## config.mk

```make
export PLATFORM = ihp-sg13g2
export DESIGN_NAME = pixel_scanout
export DESIGN_NICKNAME = d
export VERILOG_FILES = /design/src/rtl/paint_pkg.sv /design/src/rtl/pixel_scanout_vga_timing.sv /design/src/rtl/pixel_scanout.sv
export SDC_FILE = /design/constraint.sdc
export NUM_CORES = 1
export LEC_CHECK = 0
export BUFFER_PORTS_ARGS = -buffer_cell sg13g2_buf_4
export CAP_MARGIN = 20
export CORE_UTILIZATION = 50
export CTS_BUF_LIST = sg13g2_buf_4
export DETAILED_ROUTE_END_ITERATION = 12
export GPL_ROUTABILITY_DRIVEN = 0
export PLACE_DENSITY = 0.72
export SYNTH_ARGS = -nofsm -noshare
export SYNTH_HDL_FRONTEND = slang
export SYNTH_SLANG_ARGS = --single-unit
```

## constraint.sdc

```tcl
create_clock -name clk -period 2.3 [get_ports clk]
set_input_delay 0.23 -clock clk [delete_from_list [all_inputs] [get_ports clk]]
set_output_delay 0.23 -clock clk [all_outputs]
set_load 0.03 [all_outputs]
```

## src/rtl/paint_pkg.sv

```systemverilog
// Shared definitions for the paint canvas: colour codes, the RGB pixel
// type, the fixed palette and the cursor outline colour.
package paint_pkg;

    typedef logic [2:0] color_t;

    localparam color_t C_WHITE   = 3'd0;
    localparam color_t C_BLACK   = 3'd1;
    localparam color_t C_RED     = 3'd2;
    localparam color_t C_GREEN   = 3'd3;
    localparam color_t C_BLUE    = 3'd4;
    localparam color_t C_YELLOW  = 3'd5;
    localparam color_t C_CYAN    = 3'd6;
    localparam color_t C_MAGENTA = 3'd7;

    typedef struct packed {
        logic [3:0] r;
        logic [3:0] g;
        logic [3:0] b;
    } rgb_t;

    // Canvas cells per axis
    localparam int GRID = 8;

    // Mid-grey outline so the cursor stays visible on every palette colour
    localparam rgb_t CURSOR_RGB = rgb_t'(12'h888);

    function automatic rgb_t palette(input color_t code);
        case (code)
            C_WHITE:   palette = rgb_t'(12'hFFF);
            C_BLACK:   palette = rgb_t'(12'h000);
            C_RED:     palette = rgb_t'(12'hF00);
            C_GREEN:   palette = rgb_t'(12'h0F0);
            C_BLUE:    palette = rgb_t'(12'h00F);
            C_YELLOW:  palette = rgb_t'(12'hFF0);
            C_CYAN:    palette = rgb_t'(12'h0FF);
            default:   palette = rgb_t'(12'hF0F);
        endcase
    endfunction

endpackage

```

## src/rtl/pixel_scanout_vga_timing.sv

```systemverilog
// vga_timing: free-running horizontal/vertical position counters and the
// raw (unpipelined) timing flags derived from them.
// Ports:
//   clk, reset            pixel clock, synchronous active-high reset
//   hcount, vcount        current position (registered)
//   active                position is inside the visible area
//   hsync_raw, vsync_raw  active-low syncs for the current position
//   frame_start_raw       high at position (0,0)
module vga_timing #(
    parameter int H_ACTIVE = 640,
    parameter int H_FP     = 16,
    parameter int H_SYNC   = 96,
    parameter int H_BP     = 48,
    parameter int V_ACTIVE = 480,
    parameter int V_FP     = 10,
    parameter int V_SYNC   = 2,
    parameter int V_BP     = 33
) (
    input  logic       clk,
    input  logic       reset,
    output logic [9:0] hcount,
    output logic [9:0] vcount,
    output logic       active,
    output logic       hsync_raw,
    output logic       vsync_raw,
    output logic       frame_start_raw
);

    localparam int H_TOTAL  = H_ACTIVE + H_FP + H_SYNC + H_BP;
    localparam int V_TOTAL  = V_ACTIVE + V_FP + V_SYNC + V_BP;
    localparam int HS_START = H_ACTIVE + H_FP;
    localparam int HS_END   = H_ACTIVE + H_FP + H_SYNC - 1;
    localparam int VS_START = V_ACTIVE + V_FP;
    localparam int VS_END   = V_ACTIVE + V_FP + V_SYNC - 1;

    logic [9:0] hcount_reg;
    logic [9:0] vcount_reg;
    logic       h_last;
    logic       v_last;

    assign h_last = (hcount_reg == 10'(H_TOTAL - 1));
    assign v_last = (vcount_reg == 10'(V_TOTAL - 1));

    always_ff @(posedge clk) begin
        if (reset) begin
            hcount_reg <= '0;
            vcount_reg <= '0;
        end else if (h_last) begin
            hcount_reg <= '0;
            vcount_reg <= v_last ? 10'd0 : vcount_reg + 10'd1;
        end else begin
            hcount_reg <= hcount_reg + 10'd1;
        end
    end

    assign hcount          = hcount_reg;
    assign vcount          = vcount_reg;
    assign active          = (hcount_reg < 10'(H_ACTIVE)) && (vcount_reg < 10'(V_ACTIVE));
    assign hsync_raw       = !((hcount_reg >= 10'(HS_START)) && (hcount_reg <= 10'(HS_END)));
    assign vsync_raw       = !((vcount_reg >= 10'(VS_START)) && (vcount_reg <= 10'(VS_END)));
    assign frame_start_raw = (hcount_reg == 10'd0) && (vcount_reg == 10'd0);

endmodule

```

## src/rtl/pixel_scanout.sv

```systemverilog
// pixel_scanout: reads the 8x8 canvas store in raster order and drives VGA.
// Stage 0 is the position counters plus the registered store address,
// stage 1 is the store's registered colour with delayed timing flags,
// stage 2 is the output register with palette / cursor / blanking applied.
// Ports:
//   clk, reset          pixel clock, synchronous active-high reset
//   colorCode           cell colour from the store, one cycle after rx/ry
//   cx, cy, cursor_en   cursor cell and outline enable
//   rx, ry              store read address (cell index), 0 in blanking
//   hsync, vsync        active-low syncs
//   r, g, b             pixel colour, 0 in blanking
//   frame_start         one-cycle pulse with the first pixel of a frame
module pixel_scanout
    import paint_pkg::*;
#(
    parameter int H_ACTIVE = 640,
    parameter int H_FP     = 16,
    parameter int H_SYNC   = 96,
    parameter int H_BP     = 48,
    parameter int V_ACTIVE = 480,
    parameter int V_FP     = 10,
    parameter int V_SYNC   = 2,
    parameter int V_BP     = 33,
    parameter int GRID     = paint_pkg::GRID
) (
    input  logic       clk,
    input  logic       reset,
    input  logic [2:0] colorCode,
    input  logic [2:0] cx,
    input  logic [2:0] cy,
    input  logic       cursor_en,
    output logic [9:0] rx,
    output logic [9:0] ry,
    output logic       hsync,
    output logic       vsync,
    output logic [3:0] r,
    output logic [3:0] g,
    output logic [3:0] b,
    output logic       frame_start
);

    localparam int H_TOTAL = H_ACTIVE + H_FP + H_SYNC + H_BP;
    localparam int V_TOTAL = V_ACTIVE + V_FP + V_SYNC + V_BP;
    localparam int CELL_W  = H_ACTIVE / GRID;
    localparam int CELL_H  = V_ACTIVE / GRID;

    logic [9:0] hcount, vcount;
    logic       active, hsync_raw, vsync_raw, frame_start_raw;

    vga_timing #(
        .H_ACTIVE(H_ACTIVE), .H_FP(H_FP), .H_SYNC(H_SYNC), .H_BP(H_BP),
        .V_ACTIVE(V_ACTIVE), .V_FP(V_FP), .V_SYNC(V_SYNC), .V_BP(V_BP)
    ) u_timing (
        .clk             (clk),
        .reset           (reset),
        .hcount          (hcount),
        .vcount          (vcount),
        .active          (active),
        .hsync_raw       (hsync_raw),
        .vsync_raw       (vsync_raw),
        .frame_start_raw (frame_start_raw)
    );

    // ---------------- stage 0: cell tracking and read address ----------------
    logic [9:0] hsub_reg, hcell_reg, vsub_reg, vcell_reg;
    logic [9:0] hsub_next, hcell_next, vsub_next, vcell_next;
    logic [9:0] rx_reg, ry_reg;
    logic       h_wrap, v_wrap, hsub_wrap, vsub_wrap, cell_active_next, border0;

    assign h_wrap    = (hcount == 10'(H_TOTAL - 1));
    assign v_wrap    = (vcount == 10'(V_TOTAL - 1));
    assign hsub_wrap = (hsub_reg == 10'(CELL_W - 1));
    assign vsub_wrap = (vsub_reg == 10'(CELL_H - 1));

    always_comb begin
        hsub_next  = hsub_reg + 10'd1;
        hcell_next = hcell_reg;
        vsub_next  = vsub_reg;
        vcell_next = vcell_reg;
        if (h_wrap) begin
            hsub_next  = '0;
            hcell_next = '0;
        end else if (hsub_wrap) begin
            hsub_next  = '0;
            hcell_next = hcell_reg + 10'd1;
        end
        if (h_wrap) begin
            if (v_wrap) begin
                vsub_next  = '0;
                vcell_next = '0;
            end else if (vsub_wrap) begin
                vsub_next  = '0;
                vcell_next = vcell_reg + 10'd1;
            end else begin
                vsub_next  = vsub_reg + 10'd1;
            end
        end
        // The visible area is exactly GRID cells on each axis, so the next
        // position is visible iff both next cell indices are below GRID.
        cell_active_next = (hcell_next < 10'(GRID)) && (vcell_next < 10'(GRID));
    end

    always_ff @(posedge clk) begin
        if (reset) begin
            hsub_reg  <= '0;
            hcell_reg <= '0;
            vsub_reg  <= '0;
            vcell_reg <= '0;
            rx_reg    <= '0;
            ry_reg    <= '0;
        end else begin
            hsub_reg  <= hsub_next;
            hcell_reg <= hcell_next;
            vsub_reg  <= vsub_next;
            vcell_reg <= vcell_next;
            // Address is registered alongside the counters it belongs to
            rx_reg    <= cell_active_next ? hcell_next : 10'd0;
            ry_reg    <= cell_active_next ? vcell_next : 10'd0;
        end
    end

    assign border0 = cursor_en
                  && (hcell_reg == {7'd0, cx}) && (vcell_reg == {7'd0, cy})
                  && ((hsub_reg == 10'd0) || hsub_wrap || (vsub_reg == 10'd0) || vsub_wrap);

    // ---------------- stage 1: flags travelling with colorCode ----------------
    logic act1_reg, hs1_reg, vs1_reg, fs1_reg, border1_reg;

    always_ff @(posedge clk) begin
        if (reset) begin
            act1_reg    <= 1'b0;
            hs1_reg     <= 1'b1;
            vs1_reg     <= 1'b1;
            fs1_reg     <= 1'b0;
            border1_reg <= 1'b0;
        end else begin
            act1_reg    <= active;
            hs1_reg     <= hsync_raw;
            vs1_reg     <= vsync_raw;
            fs1_reg     <= frame_start_raw;
            border1_reg <= border0;
        end
    end

    // ---------------- stage 2: output registers ----------------
    rgb_t rgb_reg;
    logic hsync_reg, vsync_reg, fs_reg;

    always_ff @(posedge clk) begin
        if (reset) begin
            rgb_reg   <= '0;
            hsync_reg <= 1'b1;
            vsync_reg <= 1'b1;
            fs_reg    <= 1'b0;
        end else begin
            hsync_reg <= hs1_reg;
            vsync_reg <= vs1_reg;
            fs_reg    <= fs1_reg;
            if (!act1_reg)
                rgb_reg <= '0;
            else if (border1_reg)
                rgb_reg <= CURSOR_RGB;
            else
                rgb_reg <= palette(color_t'(colorCode));
        end
    end

    assign rx          = rx_reg;
    assign ry          = ry_reg;
    assign hsync       = hsync_reg;
    assign vsync       = vsync_reg;
    assign frame_start = fs_reg;
    assign r           = rgb_reg.r;
    assign g           = rgb_reg.g;
    assign b           = rgb_reg.b;

endmodule

```

After elaboration in Yosys (flattened, before gate mapping)

Index checks and enable logic that the tools add are counted.

Bits in registers: 100
Bits in latches: 0
Memory bits (writable): 0
Bits in read-only memories: 0
Input port bits: 12
Output and inout port bits: 35
Logic and storage cells: 83
Memories: 0

Add/sub/neg operators: 6
$mul: 0
Divide/modulo/power cells: 0
Order comparisons: 8
Equal/unequal tests: 12
Shifts and indexed selects: 0
Mux-type cells: 10
Bitwise gates (word level): 2
Reduce and logical (&&, ||, !) cells: 23

Operator list:

| operator              | count |
|---|---|
| $pmux 12 s7           | 1 |
| $mux 10               | 8 |
| $add 10x1->10 const B | 6 |
| $logic_not 10->1      | 4 |
| $eq 10x10->1 const B  | 2 |
| $eq 10x3->1           | 2 |
| $lt 10x4->1 const B   | 2 |
| $mux 12               | 1 |
| $eq 10x6->1 const B   | 1 |
| $eq 10x7->1 const B   | 1 |
| $ge 10x10->1 const B  | 1 |
| $ge 10x9->1 const B   | 1 |
| $le 10x10->1 const B  | 1 |
| $le 10x9->1 const B   | 1 |
| $lt 10x10->1 const B  | 1 |
| $lt 10x9->1 const B   | 1 |
| $eq 3x3->1 const B    | 3 |
| $logic_and 1x1->1     | 8 |
| $eq 3x2->1 const B    | 2 |
| $reduce_or 2->1       | 3 |
| $reduce_or 3->1       | 2 |
| $eq 3x1->1 const B    | 1 |
| $logic_not 3->1       | 1 |
| $logic_or 1x1->1      | 3 |
| other kinds (2)       | 4 |

Longest topological paths before layout

Gate-level depths: netlist (run 1).

Word-level depth: 8
Mapped depth: 8
Gate-level depth less buffers: 6

Modules after synthesis

From an unflattened synthesis (run 1), not the netlist that was laid out.

Cells, all modules: 446
Area, all modules: 8,230.0 um^2

Modules (own cells, without submodules):

| module        | times used | cells each | area each (um^2) | sequential area each (um^2) |
|---|---|---|---|---|
| pixel_scanout | 1          | 313        | 6,110.8          | 3,625.2 |
| vga_timing    | 1          | 133        | 2,119.2          | 979.8 |

Worst setup path before layout (run 1)

No wires, ideal clock.

Kind: flip-flop to flip-flop
From: reg u_timing.hcount_reg[1], in the netlist u_timing.hcount[1]
To: reg rx_reg[0], in the netlist rx[0]
Library setup time: 0.119 ns
Data arrival time: 1.329 ns
Required time: 2.181 ns
Setup slack: 0.853 ns
Cell stages (with the launch flop): 8
Buffers on the path: 1
Period minus slack after synthesis: 1.447 ns
Cell sequence: dfrbpq_1 > and4_1 > buf_4 > nand4_1 > nor4_2 > a21o_1 > a221oi_1 > and4_1

Longest elaborated chain between the ends: 6
Elaborated cells on any way between the ends: 8
Those cells by class: 2 x order compare; 1 x eq/ne; 2 x mux; 1 x bitwise; 2 x reduce/logical

RTL lines:

| element                           | RTL line                                 | source |
|---|---|---|
| start, declared                   | pixel_scanout_vga_timing.sv:36           | `logic [9:0] hcount_reg;` |
| start signal, assigned            | pixel_scanout_vga_timing.sv:52           | `hcount_reg <= hcount_reg + 10'd1;` |
| $eq 10x10->1 *                    | pixel_scanout.sv:70                      | `assign h_wrap = (hcount == 10'(H_TOTAL - 1));` |
| $mux 10, on equally long branches | pixel_scanout.sv:80, pixel_scanout.sv:87 |  |
| $lt 10x4->1                       | pixel_scanout.sv:100                     | `cell_active_next = (hcell_next < 10'(GRID)) && (vcell_next < 10'(GRID));` |
| $logic_and 1x1->1                 | pixel_scanout.sv:100                     |  |
| $not 1->1 (no source line)        | n/a                                      |  |
| $reduce_or 2->1 (no source line)  | n/a                                      |  |
| end signal, assigned              | pixel_scanout.sv:117                     | `rx_reg <= cell_active_next ? hcell_next : 10'd0;` |
| end, declared                     | pixel_scanout.sv:67                      | `logic [9:0] rx_reg, ry_reg;` |

Mark *: on every way between the ends. The rest lies on a longest branch, timed or not.
A chain may end at the register's enable or synchronous reset.

Worst setup path in the final report (run 1)

From: reg vsub_reg[0]
To: reg rx_reg[0], in the netlist rx[0]

Longest elaborated chain between the ends: 8

RTL lines:

| element                          | RTL line             | source |
|---|---|---|
| start, declared                  | pixel_scanout.sv:65  | `logic [9:0] hsub_reg, hcell_reg, vsub_reg, vcell_reg;` |
| start signal, assigned           | pixel_scanout.sv:114 | `vsub_reg <= vsub_next;` |
| $eq 10x6->1                      | pixel_scanout.sv:73  | `assign vsub_wrap = (vsub_reg == 10'(CELL_H - 1));` |
| $mux 10                          | pixel_scanout.sv:91  | `end else if (vsub_wrap) begin` |
| $mux 10                          | pixel_scanout.sv:88  | `if (v_wrap) begin` |
| $mux 10                          | pixel_scanout.sv:87  | `if (h_wrap) begin` |
| $lt 10x4->1                      | pixel_scanout.sv:100 |  |
| $logic_and 1x1->1                | pixel_scanout.sv:100 |  |
| $not 1->1 (no source line)       | n/a                  |  |
| $reduce_or 2->1 (no source line) | n/a                  |  |

No other way between the ends.

==> impl_metrics.tcl, run 1 <==
set metrics [dict create \
    grt_start_max_net_pins 17 \
    yosysWarnings 1 \
    synthDistinctLibCells 31 \
    die-area_um2 26000 \
    drive_above_1_share_pct 11.6 \
    grtUsageTotal_pct 6.88 \
    cts_tree "done" \
    coreArea_um2 15700 \
    power.total_uw 2970 \
    worst_pin_slew_ns 0.356 \
    crit_chain "and4_1, nand2_1, nor4_2, xor2_1, a221oi_1, and4_1" \
    drcViolationCount 0 \
    rsz0062_at_grt "false" \
    share_comb_of_total_power_pct 4.2 \
    postCtsHoldBufs 0 \
    die_width_um 161 \
    p_sw_uw 437 \
    cts_buffer_depth 2 \
    grt_overflow 0 \
    syn_area_per_cell_um2 18.7 \
    syn_area_um2 7990 \
    wl_per_cell_um 21.1 \
    finalNonFillerCells 593 \
    grt_pass1_wl_um 20600 \
    antenna_found_initial 0 \
    path_class "reg -> reg" \
    p_leak_uw 0.419 \
    relSlewSlack_pct 85.8 \
    synth-seq-cells 94 \
    drt_iter0_drc 201 \
    die_y_um 161 \
    cts_made_buffers 17 \
    n_antenna_cell 0 \
    drt_first_pass_iters 4 \
    setup-violations-final 0 \
    clock_sinks 94 \
    skew_ns 0.0136 \
    fin_crit_sh_pct 75.0 \
    pwr-share-clk_pct 20.9 \
    antenna_left 0 \
    arrival_ns 1.89 \
    start_kind "flop" \
    dp_cells 574 \
    vias_per_cell 5.22 \
    p_per_area_nw_per_um2 309 \
    wl_um 12500 \
    p_int_uw 2540 \
    yosysSeqAreaShare_pct 57.7 \
    cts_setup_buffers 0 \
    io_buffer_count 46 \
    cts.clk_slew.worst_paths_ns 0.06 \
    final_cell_mix "dfrbpq_1 (94), tiehi (94), nor2_1 (71), buf_4 (63), xor2_1 (33)" \
    fanout_violations 1 \
    insertion_delay_ns 0.29 \
    fmax_ghz 0.579 \
    slew_viol_final 0 \
    violations "fanout limit" \
    hold_path.class "in -> reg" \
    fin_util_pct 61.4 \
    critical_path_buf_inv_count 0 \
    syn_to_final_growth_pct 20.5 \
    crit_path_max_fanout 6 \
    nNetsFinal 605 \
    path_common_cell "and4_1" \
    worstSetupEndpointType "flop" \
    floorplan.initialDensity_pct 50.9 \
    p_seq_share_pct 74.9 \
    cp_slowest_cell "a221oi_1" \
    root_buffer "buf_4" \
    cap_viol_max_count 0 \
    cp_top_family "simple AND/OR/NAND/NOR gates" \
    hold_viol 0 \
    std_cell_rows 33 \
    critical_path_required_ns 2.47 \
    fin_crit_ns 1.73 \
    cts_resized 0 \
    slowest_delay_ns 0.35 \
    io_pins 47 \
    status "complete, but fails checks" \
    via_count 3096 \
    htree_levels 4 \
    tns_ns 0 \
    p_sw_share_pct 14.7 \
    nWellTaps 0 \
    dp.final_hpwl_um 9590 \
    syn_inst 427 \
    worst_ir_drop_vdd_v 0.00437 \
    grt_pass1_vias 3256 \
]
==> synth_stat cells (all sizes together) <==
cell | instances | area [um^2]
a21o | 2 | 25.4
nand3b | 1 | 12.7
and3 | 5 | 63.5
nor2 | 71 | 515
nor4 | 12 | 174
and4 | 15 | 218
xor2 | 33 | 479
and2 | 11 | 99.8
nand4 | 17 | 185
a22oi | 5 | 54.2
tiehi | 1 | 7.26
or2 | 2 | 18.1
tielo | 1 | 7.26
xnor2 | 28 | 406
mux2 | 3 | 54.4
nor2b | 11 | 99.8
buf | 18 | 149
nor3 | 14 | 142
o21ai | 9 | 81.6
nand3 | 20 | 181
inv | 12 | 65.3
dfrbpq | 94 | 4600
a221oi | 1 | 14.5
a21oi | 10 | 90.7
nand2b | 3 | 27.2
nand2 | 27 | 196
or4 | 1 | 14.5
==> per-stage QoR <==
stage,instance area (um^2),setup slack (ns),hold WS (ns)
4_1_cts,9630,0.598,0.102
3_5_place_dp,9370,0.622,0.254
3_3_place_gp,9370,0.703,0.248
6_report,9630,0.574,0.105
2_1_floorplan,8760,0.853,0.246
5_1_grt,9630,0.424,0.0960
==> layer usage <==
layer   GRT usage (%)  wire [um]
Metal2           18.4       7190
Metal3           10.1       5140
Metal4              0        203
Metal5              0          0
==> path summary, 6_finish.rpt <==
check	startpoint	to	slack [ns]	cells after the start
max	vsub_reg[0]$_SDFFE_PP0P_	rx[0]$_SDFF_PP0_	0.57	6
min	reset	u_timing.hcount[4]$_SDFF_PP0_	0.11	2
max reg2reg	vsub_reg[0]$_SDFFE_PP0P_	rx[0]$_SDFF_PP0_	0.57	6
min reg2reg	fs1_reg$_SDFF_PP0_	frame_start$_SDFF_PP0_	0.26	1
==> logic make-up (layout without fill, tap and decap cells) <==
logic type / after synthesis / count (layout) / share of synthesized area (%)
AND/OR/NAND/NOR: 210 / 210 / 24.4
buffers and inverters: 30 / 90 / 2.68
other: 2 / 108 / 0.182
multiplexers: 3 / 3 / 0.682
AO/OA/AOI/OAI: 27 / 27 / 3.34
flip-flops: 94 / 94 / 57.7
XOR/XNOR: 61 / 61 / 11.1
==> power by group through the flow <==
stage | Combinational (uW) | Clock (uW) | Sequential (uW)
floorplan | 54.8 | 0 | 2270
global route | 139 | 706 | 2230
CTS | 124 | 647 | 2230
global placement | 123 | 0 | 2260
finish | 125 | 621 | 2230
detailed placement | 123 | 0 | 2260
==> area by class of cell <==
cell class | count | area (um^2)
clock buffers | 17 | 247
clock inverters | 2 | 10.9
fillers | 816 | 6060
inverters | 12 | 65.3
multi-input cells | 301 | 3150
flip-flops and latches | 94 | 4600
tie cells | 108 | 784
repair buffers | 59 | 762
Power figures use the tool's default switching activity.
==> run 2: changes to the inputs <==
--- a/config.mk
+++ b/config.mk
@@ -11,7 +11,7 @@
 export CTS_BUF_LIST = sg13g2_buf_4
 export DETAILED_ROUTE_END_ITERATION = 12
 export GPL_ROUTABILITY_DRIVEN = 0
-export PLACE_DENSITY = 0.72
+export PLACE_DENSITY = 0.74
 export SYNTH_ARGS = -nofsm -noshare
 export SYNTH_HDL_FRONTEND = slang
 export SYNTH_SLANG_ARGS = --single-unit
==> constraint.sdc (replaced) <==
create_clock -name clk -period 1.5 [get_ports clk]
set_input_delay 0.15 -clock clk [delete_from_list [all_inputs] [get_ports clk]]
set_output_delay 0.15 -clock clk [all_outputs]
set_load 0.03 [all_outputs]
==> run 2 against run 1 <==
- the flow still finishes with violations (fanout limit)
- sequential power grew 53%
- hold slack lost 0.071 ns
- first-iteration DRC count shrank 14%
- die area is the same
- cell area grew 2.8%
- routed wire length grew 2.4%
- register-to-register slack lost 0.51 ns
- total power grew 53%
- non-clock buffer count grew 34
- flip-flop and latch count is the same
- clock skew shrank 0.0035 ns
- worst setup slack lost 0.51 ns
- largest cell class unchanged
- highest routed layer is now Metal5
==> impl_metrics.tcl, run 2 (same netlist as run 1, synthesis figures left out) <==
set metrics [dict create \
    multiInputGateArea_um2 3170 \
    drive_above_1_share_pct 12.4 \
    cap_viol_max_count 0 \
    fmax_ghz 0.698 \
    io_buffer_count 46 \
    skew_ns 0.0100 \
    whs_path_depth 2 \
    tns_ns 0 \
    cts_made_buffers 17 \
    floorplan.initialDensity_pct 50.9 \
    fin_util_pct 63.1 \
    critical_path_buf_inv_count 1 \
    hold_path.class "in -> reg" \
    drcViolationCount 0 \
    critical_path_required_ns 1.67 \
    via_count 3261 \
    placed_cell_area_um2 9590 \
    die_y_um 161 \
    cts.clk_slew.worst_paths_ns 0.05 \
    root_buffer "buf_4" \
    arrival_ns 1.60 \
    wl_um 12800 \
    die-area_um2 26000 \
    start_kind "flop" \
    slew_viol_final 0 \
    metal4_length_um 330 \
    hold_viol 0 \
    clock_sinks 94 \
    n_antenna_cell 0 \
    htree_levels 4 \
    hold_start "reset" \
    cp_slowest_cell "and4_2" \
    r2r-end "rx[2]$_SDFF_PP0_" \
    pre_cts_ws_ns 0.0279 \
    slowest_delay_ns 0.28 \
    crit_path_max_fanout 5 \
    worstSetupEndpointType "flop" \
    grt_overflow 0 \
    fin_crit_sh_pct 95.6 \
    p_per_area_nw_per_um2 460 \
    path_class "reg -> reg" \
    p_leak_uw 0.408 \
    final_area_um2 9900 \
    dp.final_hpwl_um 10100 \
    antenna_found_initial 0 \
    worst_pin_slew_ns 0.298 \
    cp_top_family "simple AND/OR/NAND/NOR gates" \
    cts_tree "done" \
    cts_buffer_depth 2 \
    setup-violations-final 0 \
    grt_pass1_vias 3393 \
    nWellTaps 0 \
    finalNonFillerCells 627 \
    fin_crit_ns 1.43 \
    coreArea_um2 15700 \
    rsz0062_at_grt "true" \
    crit_chain "nor4_2, and4_2, buf_1, nand2b_1, a21o_1, nand3_1, and4_1" \
    grt_start_max_net_pins 17 \
    worstReg2RegStart "u_timing.vcount[0]$_SDFFE_PP0P_" \
    r2r_cells 7 \
    std_cell_rows 33 \
    setup_slack_ns 0.0663 \
    relSlewSlack_pct 88.1 \
    min_to "u_timing.hcount[7]$_SDFF_PP0_" \
    fillers 794 \
    drt_iter0_drc 172 \
    nNetsFinal 639 \
    metal3_length_um 5290 \
    drt_first_pass_iters 5 \
    grtUsageTotal_pct 6.96 \
    wl_per_cell_um 20.5 \
    r2r_slack_ns 0.07 \
    antenna_left 0 \
    worst_ir_drop_vdd_v 0.00983 \
    grt_pass1_wl_um 21000 \
    die_width_um 161 \
    seqCellArea_um2 4600 \
    insertion_delay_ns 0.29 \
    drt-metal2-wl_um 7210 \
    vias_per_cell 5.20 \
    status "complete, but fails checks" \
    dp_cells 604 \
    fanout_violations 1 \
    syn_to_final_growth_pct 23.9 \
    final_cell_mix "dfrbpq_1 (94), tiehi (94), nor2_1 (71), buf_4 (63), buf_1 (42)" \
    io_pins 47 \
    violations "fanout limit" \
]
-- run 2: cell types whose count changed in the layout (fill, tap and decap cells not counted), sizes merged --
cell / change
buf: +34
-- run 2: stage by stage --
stage | total power [uW] | hold slack, ns
2_1_floorplan | 3570 | 0.246
3_3_place_gp | 3650 | 0.252
3_5_place_dp | 3660 | 0.261
4_1_cts | 4600 | 0.0266
5_1_grt | 4710 | 0.0201
6_report | 4560 | 0.0342
-- run 2: timing repair --
item	in CTS	in global routing
hold buffers	0	0
setup endpoints to repair	1	26
gates resized for setup	1	5
setup buffers	0	4
pin swaps	0	10
-- run 2: metal layers --
layer / GRT usage, % / vias up / share of wire (%)
Metal5: 0 / - / 0.023
Metal4: 0.174 / 2 / 2.6
Metal3: 10.6 / 61 / 41
Metal2: 17.9 / 1387 / 56
Metal1: - / 1811 / -
-- run 2: layout make-up --
| type | count | share of cell area (%) |
|---|---|---|
| clock buffers | 17 | 2.49 |
| clock inverters | 2 | 0.110 |
| inverters | 12 | 0.660 |
| multi-input cells | 301 | 32.0 |
| flip-flops and latches | 94 | 46.5 |
| tie cells | 108 | 7.92 |
| repair buffers | 93 | 10.3 |
-- run 2: report_power, final --
| part | internal [uW] | switching, uW |
|---|---|---|
| clock network | 418 | 525 |
| logic | 77.2 | 125 |
| registers | 3400 | 12.4 |
| total | 3890 | 663 |
-- run 2: worst max path at each step --
stage               depth (start not counted)                            start  slack, ns                 endpoint
floorplan                                   7    u_timing.hcount[1]$_SDFF_PP0_       0.05         rx[0]$_SDFF_PP0_
global placement                            7         vsub_reg[3]$_SDFFE_PP0P_       0.05         rx[2]$_SDFF_PP0_
detailed placement                          7         vsub_reg[2]$_SDFFE_PP0P_       0.03         rx[2]$_SDFF_PP0_
CTS                                         8    u_timing.hcount[3]$_SDFF_PP0_       0.02  hcell_reg[8]$_SDFF_PP0_
global route                                7    u_timing.hcount[1]$_SDFF_PP0_      -0.04         rx[0]$_SDFF_PP0_
finish                                      7  u_timing.vcount[0]$_SDFFE_PP0P_       0.07         rx[2]$_SDFF_PP0_
==> run 3: changes to the inputs <==
--- a/config.mk
+++ b/config.mk
@@ -5,13 +5,14 @@
 export SDC_FILE = /design/constraint.sdc
 export NUM_CORES = 1
 export LEC_CHECK = 0
-export BUFFER_PORTS_ARGS = -buffer_cell sg13g2_buf_4
+export BUFFER_PORTS_ARGS = -buffer_cell sg13g2_buf_2
 export CAP_MARGIN = 20
 export CORE_UTILIZATION = 50
 export CTS_BUF_LIST = sg13g2_buf_4
 export DETAILED_ROUTE_END_ITERATION = 12
 export GPL_ROUTABILITY_DRIVEN = 0
 export PLACE_DENSITY = 0.74
+export SLEW_MARGIN = 20
 export SYNTH_ARGS = -nofsm -noshare
 export SYNTH_HDL_FRONTEND = slang
 export SYNTH_SLANG_ARGS = --single-unit
==> run 3 against run 2 <==
- clock skew decreased by 0.0015 ns
- highest routed layer is now Metal4
- via count increased by 0.74%
- die area unchanged
- core utilization decreased by 1.5 points
- total power decreased by 0.50%
- the flow still finishes with violations (fanout limit)
- hold slack improved by 0.041 ns
- global-route usage decreased by 0.068 points
- combinational power decreased by 10%
- largest cell class unchanged
- sequential share of layout area increased by 1.1 points
- cell area decreased by 2.4%
- worst setup slack got worse by 0.046 ns
==> impl_metrics.tcl, run 3 (same netlist as run 1, synthesis figures left out) <==
set metrics [dict create \
    status "complete, but fails checks" \
    violations "fanout limit" \
    drt_first_pass_iters 4 \
    final_cell_mix "dfrbpq_1 (94), tiehi (94), nor2_1 (71), buf_2 (50), buf_1 (39)" \
    insertion_delay_ns 0.29 \
    postCtsHoldBufs 0 \
    path_class "reg -> reg" \
    crit_path_max_fanout 6 \
    vias_per_cell 5.26 \
    cts_buffer_depth 2 \
    antenna_left 0 \
    p_leak_uw 0.415 \
    antenna_found_initial 0 \
    grt_start_max_net_pins 17 \
    rsz0062_at_grt "true" \
    die_width_um 161 \
    worst_ir_drop_vdd_v 0.0237 \
    arrival_ns 1.64 \
    pre_cts_ws_ns 0.0444 \
    cts.clk_slew.worst_paths_ns 0.05 \
    grt_pass1_vias 3392 \
    worst_pin_slew_ns 0.283 \
    syn_to_final_growth_pct 20.9 \
    std_cell_rows 33 \
    drcViolationCount 0 \
    dp.final_hpwl_um 9880 \
    timing.hold.ws_ns 0.0755 \
    relSlewSlack_pct 88.7 \
    floorplan.initialDensity_pct 50.9 \
    io_buffer_count 46 \
    critical_path_required_ns 1.66 \
    finalNonFillerCells 625 \
    wl_um 12600 \
    worstSetupEndpointType "flop" \
    die-area_um2 26000 \
    cap_viol_max_count 0 \
    setup-violations-final 0 \
    drive_above_1_share_pct 12.5 \
    io_pins 47 \
    cts_tree "done" \
    die_y_um 161 \
    cts_made_buffers 17 \
    skew_ns 0.00854 \
    setup_slack_ns 0.0200 \
    dp_cells 603 \
    fin_crit_sh_pct 98.7 \
    nWellTaps 0 \
    hold_path.class "in -> reg" \
    wl_per_cell_um 20.1 \
    hold_viol 0 \
    fmax_ghz 0.676 \
    slew_viol_final 0 \
    grt_pass1_wl_um 20700 \
    grtUsageTotal_pct 6.89 \
    nNetsFinal 637 \
    coreArea_um2 15700 \
    fanout_violations 1 \
    grt_overflow 0 \
    htree_levels 4 \
    fillers 816 \
    start_kind "flop" \
    via_count 3285 \
    root_buffer "buf_4" \
    clock_sinks 94 \
    drt_iter0_drc 143 \
    n_antenna_cell 0 \
    p_per_area_nw_per_um2 469 \
    fin_crit_ns 1.48 \
]
-- run 3: changes by cell type in the layout (fill, tap and decap cells not counted) --
cell,before,now
buf_1,42,39
buf_8,0,2
nand2_1,26,27
buf_4,63,17
buf_2,5,50
nand2_2,1,0
-- run 3: layout make-up --
cell class | instances | area, um^2 | area share [%]
Inverter | 12 | 65.3 | 0.676
Clock inverter | 2 | 10.9 | 0.113
Multi-Input combinational cell | 301 | 3160 | 32.8
Sequential cell | 94 | 4600 | 47.7
Tie cell | 108 | 784 | 8.11
Timing Repair Buffer | 91 | 784 | 8.11
Clock buffer | 17 | 247 | 2.55
-- run 3: metal layers --
layer	track usage, %	part of all wire (%)	vias up	wire [um]
Metal1	-	-	1808	-
Metal4	0.105	2.4	0	301
Metal5	0	0	-	0
Metal3	10.5	41	53	5190
Metal2	17.8	56	1424	7090
-- run 3: through the flow --
stage / TNS (ns) / total power (uW) / util (%) / cell area (um^2)
after floorplan: 0 / 3570 / - / 8760
after global placement: 0 / 3630 / 59.7 / 9360
after detailed placement: 0 / 3640 / 59.7 / 9360
after CTS: 0 / 4570 / 61.3 / 9620
after global routing: -0.278 / 4690 / 61.6 / 9660
final: 0 / 4530 / 61.6 / 9660
-- run 3: where the power goes --
group          total (uW)  internal (uW)  switching, uW
clock network         941            418            523
logic                 182           58.7            124
registers            3410           3400           12.1
total                4530           3880            658
-- run 3: repair_timing --
action | in CTS | in global routing
endpoints found under the setup margin | 0 | 24
setup buffers | 0 | 3
gates resized for setup | 0 | 7
-- run 3: critical path, stage by stage (launching register included) --
cell,delay (ns)
dfrbpq_1,0.18
and4_2,0.21
nand4_1,0.16
nor4_2,0.24
xor2_1,0.14
a221oi_1,0.16
buf_2,0.13
and4_1,0.14
-- run 3: worst paths after layout --
path / start / endpoint / slack, ns / depth (start not counted)
max: u_timing.hcount[0]$_SDFF_PP0_ / rx[1]$_SDFF_PP0_ / 0.02 / 7
min: reset / u_timing.hcount[7]$_SDFF_PP0_ / 0.08 / 2
max reg2reg: u_timing.hcount[0]$_SDFF_PP0_ / rx[1]$_SDFF_PP0_ / 0.02 / 7
min reg2reg: fs1_reg$_SDFF_PP0_ / frame_start$_SDFF_PP0_ / 0.27 / 1
